<file path="src/rtl/rcc_ker_clk_en_gen_pkg.sv">
`default_nettype none
// ============================================================================
// Module  : rcc_ker_clk_pkg
// Brief   : Shared types and constants for the kernel clock-enable generator.
// Revision: 1.0 - initial release
// ============================================================================
package rcc_ker_clk_pkg;

    localparam int STATE_W = 2;

    typedef enum logic [STATE_W-1:0] {
        ST_OFF   = 2'd0,
        ST_RUN   = 2'd1,
        ST_DRAIN = 2'd2
    } ch_state_e;

    // Shortest legal period; divisor values 0 and 1 are clamped up to this.
    localparam int DIV_MIN = 2;

endpackage : rcc_ker_clk_pkg
`default_nettype wire

</file>
<file path="src/rtl/rcc_ker_clk_en_gen_if.sv">
`default_nettype none
// ============================================================================
// Module  : rcc_ker_clk_en_gen_if
// Brief   : Control/status bundle between a clock-control master and the
//           kernel clock-enable generator.
// Revision: 1.0 - initial release
// ============================================================================
interface rcc_ker_clk_en_gen_if #(
    parameter int CH_NUM   = 2,
    parameter int CORE_NUM = 2,
    parameter int DIV_W    = 6
);
    logic [CORE_NUM-1:0]        core_sleep;
    logic [CORE_NUM-1:0]        core_deepsleep;
    logic [CH_NUM*CORE_NUM-1:0] ch_en;
    logic [CH_NUM*CORE_NUM-1:0] ch_lpen;
    logic [CH_NUM*DIV_W-1:0]    div_fast;
    logic [CH_NUM*DIV_W-1:0]    div_slow;
    logic [CH_NUM-1:0]          speed_sel;
    logic [CH_NUM-1:0]          ch_div_clk;
    logic [CH_NUM-1:0]          ch_tick;
    logic [CH_NUM-1:0]          ch_active;
    logic [CH_NUM-1:0]          ch_switch_busy;

    modport master (
        output core_sleep, core_deepsleep, ch_en, ch_lpen,
               div_fast, div_slow, speed_sel,
        input  ch_div_clk, ch_tick, ch_active, ch_switch_busy
    );

    modport slave (
        input  core_sleep, core_deepsleep, ch_en, ch_lpen,
               div_fast, div_slow, speed_sel,
        output ch_div_clk, ch_tick, ch_active, ch_switch_busy
    );
endinterface : rcc_ker_clk_en_gen_if
`default_nettype wire

</file>
<file path="src/rtl/rcc_ker_clk_en_gen_div_ch.sv">
`default_nettype none
// ============================================================================
// Module  : rcc_ker_clk_div_ch
// Brief   : One kernel-clock channel: OFF/RUN/DRAIN FSM, period counter,
//           boundary-synchronous divisor reload and registered outputs.
// Revision: 1.0 - initial release
// ============================================================================
module rcc_ker_clk_div_ch
    import rcc_ker_clk_pkg::*;
#(
    parameter int DIV_W = 6
) (
    input  wire             clk,
    input  wire             rst,
    input  wire             i_req,
    input  wire [DIV_W-1:0] i_sel_div,
    output logic            o_div_clk,
    output logic            o_tick,
    output logic            o_active,
    output logic            o_busy
);

    localparam logic [DIV_W-1:0] C_DIV_MIN = DIV_W'(DIV_MIN);
    localparam logic [DIV_W-1:0] C_ONE     = DIV_W'(1);

    ch_state_e        r_state_q, w_state_d;
    logic [DIV_W-1:0] r_cnt_q, w_cnt_d;
    logic [DIV_W-1:0] r_cur_div_q, w_cur_div_d;
    logic [DIV_W-1:0] w_sel_clamped;
    logic             r_div_clk_q, w_div_clk_d;
    logic             r_tick_q, w_tick_d;
    logic             r_busy_q, w_busy_d;
    logic             w_boundary;
    logic             w_running_d;

    assign w_sel_clamped = (i_sel_div < C_DIV_MIN) ? C_DIV_MIN : i_sel_div;
    assign w_boundary    = (r_cnt_q == (r_cur_div_q - C_ONE));

    always_ff @(posedge clk) begin
        if (rst) begin
            r_state_q   <= ST_OFF;
            r_cnt_q     <= '0;
            r_cur_div_q <= C_DIV_MIN;
            r_div_clk_q <= 1'b0;
            r_tick_q    <= 1'b0;
            r_busy_q    <= 1'b0;
        end else begin
            r_state_q   <= w_state_d;
            r_cnt_q     <= w_cnt_d;
            r_cur_div_q <= w_cur_div_d;
            r_div_clk_q <= w_div_clk_d;
            r_tick_q    <= w_tick_d;
            r_busy_q    <= w_busy_d;
        end
    end

    // A returning request in DRAIN takes priority over the boundary shutdown.
    always_comb begin
        w_state_d = r_state_q;
        case (r_state_q)
            ST_OFF:   if (i_req)           w_state_d = ST_RUN;
            ST_RUN:   if (!i_req)          w_state_d = ST_DRAIN;
            ST_DRAIN: if (i_req)           w_state_d = ST_RUN;
                      else if (w_boundary) w_state_d = ST_OFF;
            default:                       w_state_d = ST_OFF;
        endcase
    end

    // Outputs are computed from next-state values so the registered copies
    // line up with the counter phase they describe.
    always_comb begin
        w_cnt_d     = r_cnt_q;
        w_cur_div_d = r_cur_div_q;
        w_running_d = (w_state_d != ST_OFF);
        if (r_state_q == ST_OFF) begin
            w_cnt_d = '0;
            if (i_req) w_cur_div_d = w_sel_clamped;
        end else if (w_boundary) begin
            w_cnt_d     = '0;
            w_cur_div_d = w_sel_clamped;
        end else begin
            w_cnt_d = r_cnt_q + C_ONE;
        end
        w_div_clk_d = w_running_d && (w_cnt_d < (w_cur_div_d >> 1));
        w_tick_d    = w_running_d && (w_cnt_d == '0);
        w_busy_d    = w_running_d && (w_sel_clamped != w_cur_div_d);
    end

    assign o_div_clk = r_div_clk_q;
    assign o_tick    = r_tick_q;
    assign o_busy    = r_busy_q;
    assign o_active  = (r_state_q != ST_OFF);

endmodule : rcc_ker_clk_div_ch
`default_nettype wire

</file>
<file path="src/rtl/rcc_ker_clk_en_gen.sv">
`default_nettype none
// ============================================================================
// Module  : rcc_ker_clk_en_gen
// Brief   : Kernel clock-enable generator: per-channel core voting and
//           divisor selection feeding independent divider channels.
// Revision: 1.0 - initial release
// ============================================================================
module rcc_ker_clk_en_gen
    import rcc_ker_clk_pkg::*;
#(
    parameter int CH_NUM   = 2,
    parameter int CORE_NUM = 2,
    parameter int DIV_W    = 6
) (
    input  wire                  clk_in,
    input  wire                  sys_rst,
    rcc_ker_clk_en_gen_if.slave  bus
);

    logic [CH_NUM-1:0] w_div_clk;
    logic [CH_NUM-1:0] w_tick;
    logic [CH_NUM-1:0] w_active;
    logic [CH_NUM-1:0] w_busy;

    for (genvar c = 0; c < CH_NUM; c++) begin : g_ch
        logic [CORE_NUM-1:0] w_vote;
        logic [DIV_W-1:0]    w_sel_div;

        // A core keeps the channel alive unless it is asleep without
        // low-power enable, or in deepsleep regardless of lpen.
        for (genvar k = 0; k < CORE_NUM; k++) begin : g_core
            assign w_vote[k] = bus.ch_en[c*CORE_NUM+k]
                             & (~bus.core_sleep[k] | bus.ch_lpen[c*CORE_NUM+k])
                             & ~bus.core_deepsleep[k];
        end

        assign w_sel_div = bus.speed_sel[c] ? bus.div_fast[c*DIV_W +: DIV_W]
                                            : bus.div_slow[c*DIV_W +: DIV_W];

        rcc_ker_clk_div_ch #(
            .DIV_W (DIV_W)
        ) u_div_ch (
            .clk       (clk_in),
            .rst       (sys_rst),
            .i_req     (|w_vote),
            .i_sel_div (w_sel_div),
            .o_div_clk (w_div_clk[c]),
            .o_tick    (w_tick[c]),
            .o_active  (w_active[c]),
            .o_busy    (w_busy[c])
        );
    end

    assign bus.ch_div_clk     = w_div_clk;
    assign bus.ch_tick        = w_tick;
    assign bus.ch_active      = w_active;
    assign bus.ch_switch_busy = w_busy;

endmodule : rcc_ker_clk_en_gen
`default_nettype wire

</file>
<file path="src/flat_wrapper.sv">
// flat-port wrapper written by rule: the top's interface ports become plain ports
module rcc_ker_clk_en_gen_flat import rcc_ker_clk_pkg::*;
#(
    parameter int CH_NUM   = 2,
    parameter int CORE_NUM = 2,
    parameter int DIV_W    = 6
)
  (clk_in, sys_rst, bus_core_sleep, bus_core_deepsleep, bus_ch_en, bus_ch_lpen, bus_div_fast, bus_div_slow, bus_speed_sel, bus_ch_div_clk, bus_ch_tick, bus_ch_active, bus_ch_switch_busy);
  rcc_ker_clk_en_gen_if #(.CH_NUM(CH_NUM), .CORE_NUM(CORE_NUM), .DIV_W(DIV_W)) bus_i ();
  input  wire clk_in;
  input  wire sys_rst;
  input wire logic [$bits(bus_i.core_sleep)-1:0] bus_core_sleep;
  input wire logic [$bits(bus_i.core_deepsleep)-1:0] bus_core_deepsleep;
  input wire logic [$bits(bus_i.ch_en)-1:0] bus_ch_en;
  input wire logic [$bits(bus_i.ch_lpen)-1:0] bus_ch_lpen;
  input wire logic [$bits(bus_i.div_fast)-1:0] bus_div_fast;
  input wire logic [$bits(bus_i.div_slow)-1:0] bus_div_slow;
  input wire logic [$bits(bus_i.speed_sel)-1:0] bus_speed_sel;
  output wire logic [$bits(bus_i.ch_div_clk)-1:0] bus_ch_div_clk;
  output wire logic [$bits(bus_i.ch_tick)-1:0] bus_ch_tick;
  output wire logic [$bits(bus_i.ch_active)-1:0] bus_ch_active;
  output wire logic [$bits(bus_i.ch_switch_busy)-1:0] bus_ch_switch_busy;
  assign bus_i.core_sleep = bus_core_sleep;
  assign bus_i.core_deepsleep = bus_core_deepsleep;
  assign bus_i.ch_en = bus_ch_en;
  assign bus_i.ch_lpen = bus_ch_lpen;
  assign bus_i.div_fast = bus_div_fast;
  assign bus_i.div_slow = bus_div_slow;
  assign bus_i.speed_sel = bus_speed_sel;
  assign bus_ch_div_clk = bus_i.ch_div_clk;
  assign bus_ch_tick = bus_i.ch_tick;
  assign bus_ch_active = bus_i.ch_active;
  assign bus_ch_switch_busy = bus_i.ch_switch_busy;
  rcc_ker_clk_en_gen #(.CH_NUM(CH_NUM), .CORE_NUM(CORE_NUM), .DIV_W(DIV_W)) u_core (.clk_in(clk_in), .sys_rst(sys_rst), .bus(bus_i));
endmodule
</file>
<file path="config.mk">
export PLATFORM = asap7
export DESIGN_NAME = rcc_ker_clk_en_gen_flat
export DESIGN_NICKNAME = d
export VERILOG_FILES = /design/src/rtl/rcc_ker_clk_en_gen_pkg.sv /design/src/rtl/rcc_ker_clk_en_gen_if.sv /design/src/rtl/rcc_ker_clk_en_gen_div_ch.sv /design/src/rtl/rcc_ker_clk_en_gen.sv /design/src/flat_wrapper.sv
export SDC_FILE = /design/constraint.sdc
export NUM_CORES = 1
export LEC_CHECK = 0
export ABC_AREA = 1
export BUFFER_PORTS_ARGS = -buffer_cell BUFx2_ASAP7_75t_R
export CORE_MARGIN = 1.2
export CORE_UTILIZATION = 50
export CORNER = TC
export CTS_BUF_LIST = BUFx16f_ASAP7_75t_R
export DETAILED_ROUTE_END_ITERATION = 16
export HOLD_SLACK_MARGIN = 5.0
export PLACE_DENSITY = 0.72
export SYNTH_ARGS = -nofsm -noshare
export SYNTH_HDL_FRONTEND = slang
export SYNTH_HIERARCHICAL = 1
export SYNTH_MINIMUM_KEEP_SIZE = 0
export SYNTH_SLANG_ARGS = --single-unit
</file>
<file path="constraint.sdc">
# times in ps, capacitances in fF
create_clock -name clk_in -period 479 [get_ports clk_in]
set_input_delay 23.95 -clock clk_in [delete_from_list [all_inputs] [get_ports clk_in]]
set_output_delay 23.95 -clock clk_in [all_outputs]
set_load 1 [all_outputs]
</file>
==> impl_metrics.tcl, run 1 <==
set metrics [dict create \
    outcome "finished clean" \
    viasPerCell 6.16 \
    ys_types 29 \
    syn_to_final_growth_pct 13.6 \
    wl_m3_um 363 \
    final_max_slew_viol_count 0 \
    fin_crit_sh 0.816 \
    critPathRequiredTime_ps 504 \
    critical_path.slowest_cell "DFFHQNx1" \
    avgSynthCellArea_um2 0.115 \
    wl_per_cell_um 1.55 \
    synth_area_leaders "DFFHQNx1 21%, NAND2x1 11%, NOR2x1 11%" \
    maxCapViolations 0 \
    start_util 0.521 \
    overflow 0 \
    n_fill_cell 502 \
    die_w_um 12.2 \
    yosysSeqAreaShare 0.207 \
    m4_length_um 85 \
    final_antenna_net_count 0 \
    wirelength_um 828 \
    drt_iter0_markers 68 \
    nets 502 \
    maxSlewHeadroom 0.726 \
    hold_violations 0 \
    grt_max_degree 17 \
    hold_ws_ps 32.2 \
    dr_total_vias 3284 \
    max_slew.worst_pin.slew_ps 87.7 \
    worstHoldPathType "input port to flip-flop" \
    path_clk_slew_ps 11 \
    diodes 0 \
    arrival_ps 416 \
    yosysTopAreaCell "DFFHQNx1" \
    core_um2 91.9 \
    final.setup.tns_ps 0 \
    cp_top_family "simple AND/OR/NAND/NOR gates" \
    critPathLaunchType "flip-flop" \
    crit_path_cell_trace "NAND3x2, XOR2x1, XOR2x1, NAND2x1, NOR2x2, NOR2x2, NAND2x1, NOR2x1, NOR2x1, NOR3x1, AOI21x1" \
    cts-root-buf "BUFx16f" \
    multi_input_area_um2 34.5 \
    startpoint "u_core/g_ch[1].u_div_ch/r_cur_div_q[1]" \
    period_needed_ps 391 \
    r2r-start "u_core/g_ch[1].u_div_ch/r_cur_div_q[1]" \
    io_buffers 47 \
    synth_area_um2 47.9 \
    drt_pass1_iterations 3 \
    fmax_mhz 2560 \
    cts.repair.resized 0 \
    rsz0062_at_grt "false" \
    hpwlAfterDp_um 700 \
    crit_path_max_fanout 7 \
    register_area_um2 9.91 \
    p_leak_uw 0.0454 \
    peakVddDrop_mv 2.42 \
    ys_warn_count 35 \
    syn_nets 456 \
    wl_m2_um 353 \
    clock_path_buffers 2 \
    die_h_um 12.2 \
    hp-start "sys_rst" \
    cts_hold_buf 0 \
    clock_sinks 34 \
    pin_count 48 \
    htree_levels 2 \
    gp_congestion 0.567 \
    syn_inst 416 \
    postCtsSetupBuffers 0 \
    powerDensity_nw_per_um2 6700 \
    finish.instance_area_um2 54.4 \
    synth_seq_cells 34 \
    synth_top_area_frac 0.207 \
    grt_pass1_wl_mm 1.41 \
    synthArstFlopShare 0 \
    drc 0 \
    drive_gt1_frac 0.374 \
    power_uw 364 \
    crit_path_max_incr_delay_ps 80 \
    postLayoutCoreUtil 0.592 \
    clock_latency_ps 41 \
    clock_skew_ps 3.14 \
    cts_inserted_buffers 5 \
    placed_area_um2 52.4 \
    cts_tree "done" \
    globalRouteTotalUtil 0.0719 \
    rows 35 \
    crit_path_end_kind "flip-flop" \
    ys.flop_type "DFFHQNx1" \
    crit_type "flip-flop to flip-flop" \
    grt_pass1_vias 3115 \
    finalSetupViolCount 0 \
    critPathBufInv 0 \
    die_area_um2 148 \
]
-- layout make-up --
cell class                 count  share of cell area
clock buffer                   6              0.0354
clock inverter                 2             0.00214
inverter                      56              0.0461
multi-input combinational    318               0.634
sequential                    34               0.182
tap                           70              0.0375
timing repair buffer          47              0.0630
-- registers in the layout, summed over array words and instances, names as in the netlist --
name                              count
u_core/g_ch.u_div_ch/r_state_q        4
u_core/g_ch.u_div_ch/r_cnt_q         12
u_core/g_ch.u_div_ch/o_div_clk        2
u_core/g_ch.u_div_ch/o_busy           2
u_core/g_ch.u_div_ch/r_cur_div_q     12
u_core/g_ch.u_div_ch/o_tick           2
-- synth_stat cells, types with 6 or more instances --
master	number
AND2x2	34
AND3x1	6
AO21x1	12
AO21x2	12
AOI21x1	32
DFFHQNx1	34
INVx1	52
NAND2x1	60
NAND2x2	8
NOR2x1	60
NOR3x1	6
OA211x2	8
OAI21x1	14
OR2x2	8
XNOR2x2	8
XOR2x1	6
XOR2x2	24
-- report_power, final --
part | leakage [uW] | switching [uW] | internal, uW | total [uW]
Sequential | 0.00759 | 7.52 | 94.5 | 102
Clock | 0.00317 | 38.0 | 87.1 | 125
Combinational | 0.0346 | 75.4 | 61.5 | 137
Total | 0.0454 | 121 | 243 | 364
-- through the flow --
stage,std cells,setup WS (ps)
floorplan,416,124
global placement,525,91.7
detailed placement,525,89.0
CTS,533,90.8
global route,533,69.6
finish,533,87.9
-- cells in the final DEF, fill, tap and decap left out --
master and instances:
INVx1 52, XNOR2x2 8, OA21x2 2, XOR2x1 6, AND3x2 2, NAND3x1 2
AOI21x1 32, OAI21x1 14, XOR2x2 24, NAND2x2 8, BUFx2 47, AND3x1 6
AND4x2 2, OR2x2 8, NAND3x2 2, AO21x2 12, OA211x2 8, AND4x1 4
NOR3x1 6, AND2x2 34, NOR2x2 4, BUFx16f 6, INVx2 6, NAND2x1 60
XNOR2x1 2, AO21x1 12, NOR2x1 60, DFFHQNx1 34
-- cells by family (layout without fill, tap and decap cells) --
group	after synthesis	count (layout)	synth area share
AND/OR/NAND/NOR	198	198	0.400
buffers and inverters	64	111	0.0731
flip-flops	34	34	0.207
AO/OA/AOI/OAI	80	80	0.183
XOR/XNOR	40	40	0.136
-- layer usage --
| metal | GRT usage | vias to the layer above | share of wire |
|---|---|---|---|
| M6 | 0 | 0 | 0 |
| M4 | 0.0277 | 24 | 0.10 |
| M3 | 0.130 | 161 | 0.44 |
| M2 | 0.174 | 1720 | 0.43 |
| M1 | - | 1377 | - |
| M7 | 0 | - | 0 |
| M5 | 0.0208 | 2 | 0.030 |
-- path summary, 6_finish.rpt --
path | to | slack [ps] | cells after the start
setup / recovery | u_core/g_ch[1].u_div_ch/o_div_clk | 88 | 11
setup reg to reg | u_core/g_ch[1].u_div_ch/o_div_clk | 88 | 11
hold / removal | u_core/g_ch[1].u_div_ch/r_cnt_q[4] | 32 | 2
hold reg to reg | u_core/g_ch[1].u_div_ch/r_state_q[0] | 83 | 2
Note: power is estimated with default switching activity, not from simulation.
==> run 2, diff against run 1 <==
- PLACE_DENSITY: 0.72 -> 0.75
- clock period: 479 -> 325 ps (I/O delays scaled with it)
==> run 2 against run 1 <==
  * The flow now finishes with violations (setup timing)
  * Sequential cell count unchanged
  * Global-route usage increased by 0.76 points
  * Wire length increased by 14%
  * Sequential share of layout area decreased by 2.3 points
  * Design area increased by 15%
  * Hold slack got worse by 3.9 ps
  * Final cell count increased by 15%
  * Utilization increased by 8.7 points
  * Critical path depth increased by 2
  * Register-to-register slack got worse by 130 ps
  * Combinational power increased by 84%
  * Clock power increased by 30%
  * Critical path type unchanged
==> impl_metrics.tcl, run 2 (same netlist as run 1, synthesis figures left out) <==
set metrics [dict create \
    outcome "finished, violations left" \
    violations "setup timing" \
    grt_max_degree 17 \
    hold_depth 2 \
    rows 35 \
    hold_violations 0 \
    final_common_cell "BUFx3" \
    diodes 0 \
    drt_pass1_iterations 4 \
    dr_total_vias 3663 \
    io_buffers 47 \
    drive_gt1_frac 0.492 \
    core_um2 91.9 \
    reg2reg_depth 13 \
    critPathBufInv 2 \
    clock_skew_ps 2.01 \
    powerDensity_nw_per_um2 9020 \
    cts_tree "done" \
    crit_path_cell_trace "NAND3x2, XOR2x1, BUFx3, XOR2x2, NOR2x1, NAND2x2, NOR2x1, OAI21x1, BUFx3, NAND2x1, NOR2x1, NOR3x1, AOI21x1" \
    nets 584 \
    worstHoldPathType "input port to flip-flop" \
    drc 0 \
    critPathRequiredTime_ps 350 \
    die_w_um 12.2 \
    ff2ff_setup_slack_ps -40 \
    globalRouteTotalUtil 0.0795 \
    cts-root-buf "BUFx16f" \
    final_antenna_net_count 0 \
    fmax_mhz 2740 \
    hpwlAfterDp_um 775 \
    clock_sinks 34 \
    dpl.cell_count 592 \
    pin_count 48 \
    rsz0062_at_grt "true" \
    crit_path_max_fanout 5 \
    top_layer_used "M5" \
    postLayoutCoreUtil 0.680 \
    maxCapViolations 0 \
    fin_crit_sh 1.12 \
    drt_iter0_markers 75 \
    die_area_um2 148 \
    p_leak_uw 0.0598 \
    wirelength_um 945 \
    start_util 0.521 \
    arrival_ps 390 \
    largestRegisters "u_core/g_ch.u_div_ch/r_cnt_q: 12 flops, u_core/g_ch.u_div_ch/r_cur_div_q: 12 flops, u_core/g_ch.u_div_ch/r_state_q: 4 flops" \
    overflow 0 \
    finish.instance_area_um2 62.4 \
    placed_area_um2 58.4 \
    maxSlewHeadroom 0.731 \
    grt_pass1_vias 3588 \
    finalSetupViolCount 12 \
    viasPerCell 5.96 \
    cts_inserted_buffers 5 \
    clock_path_buffers 2 \
    finalWorstSetupSlack_ps -39.7 \
    final.setup.tns_ps -261 \
    crit_type "flip-flop to flip-flop" \
    m4_length_um 91 \
    grt_pass1_wl_mm 1.57 \
    period_needed_ps 365 \
    r2r-start "u_core/g_ch[1].u_div_ch/r_cur_div_q[1]" \
    wl_m2_um 380 \
    cp_top_family "simple AND/OR/NAND/NOR gates" \
    peakVddDrop_mv 3.59 \
    crit_top_cell "NOR2x1" \
    final_max_slew_viol_count 0 \
    wl_per_cell_um 1.54 \
    max_slew.worst_pin.slew_ps 86.1 \
    crit_path_end_kind "flip-flop" \
    n_fill_cell 474 \
    die_h_um 12.2 \
    min_to "u_core/g_ch[0].u_div_ch/r_cnt_q[1]" \
    htree_levels 2 \
    crit_path_max_incr_delay_ps 73 \
    critPathLaunchType "flip-flop" \
    stdcell_count 615 \
    layout_common_cells "74 x BUFx3, 59 x NOR2x1, 52 x NAND2x1" \
    clock_latency_ps 40 \
    cts_hold_buf 0 \
    gp_congestion 0.545 \
    r2r-end "u_core/g_ch[1].u_div_ch/o_div_clk" \
    power_uw 563 \
    critical_path.slowest_cell "DFFHQNx2" \
    wl_m3_um 450 \
    hp-start "sys_rst" \
    path_clk_slew_ps 10 \
    syn_to_final_growth_pct 30.4 \
]
==> run 2: cell types whose count changed in the layout (fill, tap and decap cells not counted), moves of 2 or more <==
cell,delta
NAND2x2,+8
INVx2,+3
DFFHQNx2,+2
INVx1,-2
BUFx3,+74
NAND2x1,-8
BUFx6f,+8
DFFHQNx1,-2
==> run 2: where the power goes <==
group          switching (uW)  internal (uW)
Clock                    54.1            108
Combinational             126            126
Sequential               8.97            140
Total                     189            373
==> run 2: repair_timing <==
action / CTS / global route
endpoints found under the setup margin: 10 / 19
setup buffers: 12 / 10
gates resized for setup: 9 / 7
pin swaps: 19 / 22
==> run 2: how the worst max path moves through the flow <==
stage,from,endpoint,slack (ps),cells past startpoint
after floorplan,u_core/g_ch[0].u_div_ch/r_cur_div_q[2],u_core/g_ch[0].u_div_ch/o_tick,-24,9
after global placement,u_core/g_ch[0].u_div_ch/r_cur_div_q[1],u_core/g_ch[0].u_div_ch/o_div_clk,-36,13
after detailed placement,u_core/g_ch[1].u_div_ch/r_cur_div_q[1],u_core/g_ch[1].u_div_ch/o_div_clk,-43,11
after CTS,u_core/g_ch[1].u_div_ch/r_cur_div_q[1],u_core/g_ch[1].u_div_ch/o_div_clk,-39,11
after global routing,u_core/g_ch[1].u_div_ch/r_cur_div_q[1],u_core/g_ch[1].u_div_ch/o_div_clk,-52,12
final,u_core/g_ch[1].u_div_ch/r_cur_div_q[1],u_core/g_ch[1].u_div_ch/o_div_clk,-40,13
==> run 2: area by class of cell <==
type / count / area [um2] / area share
Clock buffer: 5 / 1.60 / 0.0257
Clock inverter: 3 / 0.160 / 0.00257
Inverter: 56 / 2.55 / 0.0409
Multi-Input combinational cell: 318 / 35.1 / 0.562
Sequential cell: 34 / 9.94 / 0.159
Tap cell: 70 / 2.04 / 0.0327
Timing Repair Buffer: 129 / 11.1 / 0.177
==> run 2: metal layers <==
metal	global-route usage	vias to the layer above
M1	-	1544
M2	0.187	1908
M3	0.159	192
M4	0.0192	19
M5	0.0200	0
M6	0	0
M7	0	-
==> run 2: through the flow <==
| step | hold slack, ps | setup slack [ps] |
|---|---|---|
| after global routing | 30.6 | -52.4 |
| after global placement | 70.5 | -35.9 |
| after CTS | 27.9 | -38.8 |
| after detailed placement | 70.4 | -43.0 |
| after floorplan | 36.1 | -23.5 |
| final | 28.3 | -39.7 |
==> run 2: worst register-to-register path: cells and delay by family (launching register included) <==
kind                   cells  stage delay (ps)
AO/OA/AOI/OAI              2               34
flip-flops                 1               73
XOR/XNOR                   2               57
AND/OR/NAND/NOR            7              142
buffers and inverters      2               45
==> run 3, diff against run 2 <==
- PLACE_DENSITY: 0.75 -> 0.73
==> run 3 against run 2 <==
  * The flow still finishes with violations (setup timing)
  * Final cell count decreased by 1.6%
  * Largest power group unchanged
  * Largest cell class unchanged
  * Global-route usage decreased by 0.10 points
  * First-iteration DRC count decreased by 36%
  * Sequential power about the same
  * Critical endpoint is now u_core/g_ch[0].u_div_ch/o_div_clk
  * Power decreased by 1.4%
  * Clock skew increased by 0.22 ps
==> impl_metrics.tcl, run 3 (same netlist as run 1, synthesis figures left out) <==
set metrics [dict create \
    outcome "finished, violations left" \
    violations "setup timing" \
    io_buffers 47 \
    die_w_um 12.2 \
    postLayoutCoreUtil 0.669 \
    clock_skew_ps 2.23 \
    switching_share 0.337 \
    max_slew.worst_pin.slew_ps 88.4 \
    fmax_mhz 2740 \
    layout_common_cells "67 x BUFx3, 59 x NOR2x1, 51 x NAND2x1" \
    r2r-start "u_core/g_ch[0].u_div_ch/r_cur_div_q[1]" \
    critPathLaunchType "flip-flop" \
    clock_path_buffers 2 \
    drc 0 \
    crit_path_max_incr_delay_ps 65 \
    placed_area_um2 58.5 \
    drt_pass1_iterations 3 \
    globalRouteTotalUtil 0.0785 \
    largestRegisters "u_core/g_ch.u_div_ch/r_cnt_q: 12 flops, u_core/g_ch.u_div_ch/r_cur_div_q: 12 flops, u_core/g_ch.u_div_ch/r_state_q: 4 flops" \
    dr_total_vias 3582 \
    finish.instance_area_um2 61.4 \
    grt_max_degree 17 \
    crit_type "flip-flop to flip-flop" \
    p_sw_uw 187 \
    nets 574 \
    finalSetupViolCount 9 \
    critPathRequiredTime_ps 350 \
    hold_violations 0 \
    rows 35 \
    reg2reg_depth 14 \
    critical_path.slowest_cell "DFFHQNx1" \
    fin_crit_sh 1.12 \
    crit_path_end_kind "flip-flop" \
    grt_pass1_vias 3538 \
    drt_iter0_markers 48 \
    pwr-share-clk 0.292 \
    wirelength_um 921 \
    die_area_um2 148 \
    worstHoldPathType "input port to flip-flop" \
    peakVddDrop_mv 3.54 \
    hp-start "sys_rst" \
    hold_depth 2 \
    crit_top_cell "AOI21x1" \
    maxSlewHeadroom 0.724 \
    critPathBufInv 2 \
    arrival_ps 390 \
    min_to "u_core/g_ch[0].u_div_ch/r_cnt_q[4]" \
    drive_gt1_frac 0.482 \
    start_util 0.521 \
    cts_tree "done" \
    finalWorstSetupSlack_ps -39.8 \
    cts_hold_buf 0 \
    pwr-share-comb 0.441 \
    powerDensity_nw_per_um2 9030 \
    rsz0062_at_grt "true" \
    viasPerCell 5.92 \
    period_needed_ps 365 \
    stdcell_count 605 \
    cts_inserted_buffers 5 \
    clock_latency_ps 40 \
    grt_pass1_wl_mm 1.55 \
    pin_count 48 \
    path_clk_slew_ps 10 \
    htree_levels 2 \
    syn_to_final_growth_pct 28.3 \
    intPower_uw 368 \
    hpwlAfterDp_um 793 \
    diodes 0 \
    wl_per_cell_um 1.52 \
    ff2ff_setup_slack_ps -40 \
    startpoint "u_core/g_ch[0].u_div_ch/r_cur_div_q[1]" \
    overflow 0 \
    cts-root-buf "BUFx16f" \
    maxCapViolations 0 \
    crit_path_cell_trace "BUFx6f, XNOR2x2, NOR2x1, NOR2x1, AOI21x1, NAND2x1, NOR2x2, BUFx3, AOI21x1, AOI21x1, NAND2x1, NAND2x1, NOR3x1, AOI21x1" \
    die_h_um 12.2 \
    final_antenna_net_count 0 \
    gp_congestion 0.563 \
    final_common_cell "BUFx3" \
    p_leak_uw 0.0578 \
    core_um2 91.9 \
    r2r-end "u_core/g_ch[0].u_div_ch/o_div_clk" \
    cp_top_family "simple AND/OR/NAND/NOR gates" \
    seqPwrFrac 0.267 \
    final_max_slew_viol_count 0 \
    dpl.cell_count 591 \
    clock_sinks 34 \
    crit_path_max_fanout 6 \
]
## run 3: cell types whose count changed in the layout (fill, tap and decap cells not counted)
cell | before | now
DFFHQNx1 | 32 | 33
BUFx3 | 74 | 67
BUFx6f | 8 | 5
DFFHQNx2 | 2 | 1
NAND2x2 | 16 | 17
NAND2x1 | 52 | 51
## run 3: worst max-delay path by stage
| stage | endpoint | depth (start not counted) |
|---|---|---|
| floorplan | u_core/g_ch[0].u_div_ch/o_tick | 9 |
| global placement | u_core/g_ch[0].u_div_ch/o_div_clk | 13 |
| detailed placement | u_core/g_ch[1].u_div_ch/o_busy | 12 |
| CTS | u_core/g_ch[0].u_div_ch/o_busy | 14 |
| global route | u_core/g_ch[0].u_div_ch/o_div_clk | 14 |
| finish | u_core/g_ch[0].u_div_ch/o_div_clk | 14 |
## run 3: what timing repair did
item / in CTS / in global routing
pin swaps: 13 / 16
setup buffers: 4 / 2
endpoints found under the setup margin: 11 / 19
gates resized for setup: 4 / 8
## run 3: power by group through the flow
stage / Combinational (uW) / Clock [uW] / Sequential, uW
after global placement: 236 / 0 / 150
after detailed placement: 239 / 0 / 151
after CTS: 242 / 163 / 148
final: 245 / 162 / 148
after floorplan: 185 / 0 / 150
after global routing: 256 / 168 / 148
## run 3: layout make-up
cell class | count | area, um2
multi-input cells | 318 | 35.1
repair buffers | 119 | 10.0
clock buffers | 5 | 1.60
clock inverters | 3 | 0.160
flip-flops and latches | 34 | 9.93
well taps | 70 | 2.04
inverters | 56 | 2.55
fillers | 505 | 30.4
## run 3: through the flow
stage	total power (uW)	hold WS, ps	TNS (ps)	setup WS, ps
5_1_grt	572	30.1	-329	-47.5
3_5_place_dp	389	71.8	-260	-43.8
2_1_floorplan	334	36.1	-122	-23.5
6_report	555	29.6	-218	-39.8
4_1_cts	553	28.9	-203	-36.8
3_3_place_gp	387	70.7	-208	-38.0
## run 3: worst register-to-register path, delay by kind of cell (launching register included)
family / cells / stage delay, ps
buffers and inverters: 2 / 53
AOI/OAI and AO/OA: 4 / 70
and+or+nand+nor: 7 / 127
xor gates and xnor gates: 1 / 35
DFF: 1 / 65
## run 3: per-layer routing
metal | share of wire | up-vias | track usage | wire length [um]
M6 | 0 | 0 | 0 | 0
M1 | - | 1522 | - | -
M4 | 0.084 | 22 | 0.0208 | 77
M2 | 0.41 | 1892 | 0.182 | 377
M5 | 0.027 | 0 | 0.0170 | 25
M7 | 0 | - | 0 | 0
M3 | 0.48 | 146 | 0.160 | 440
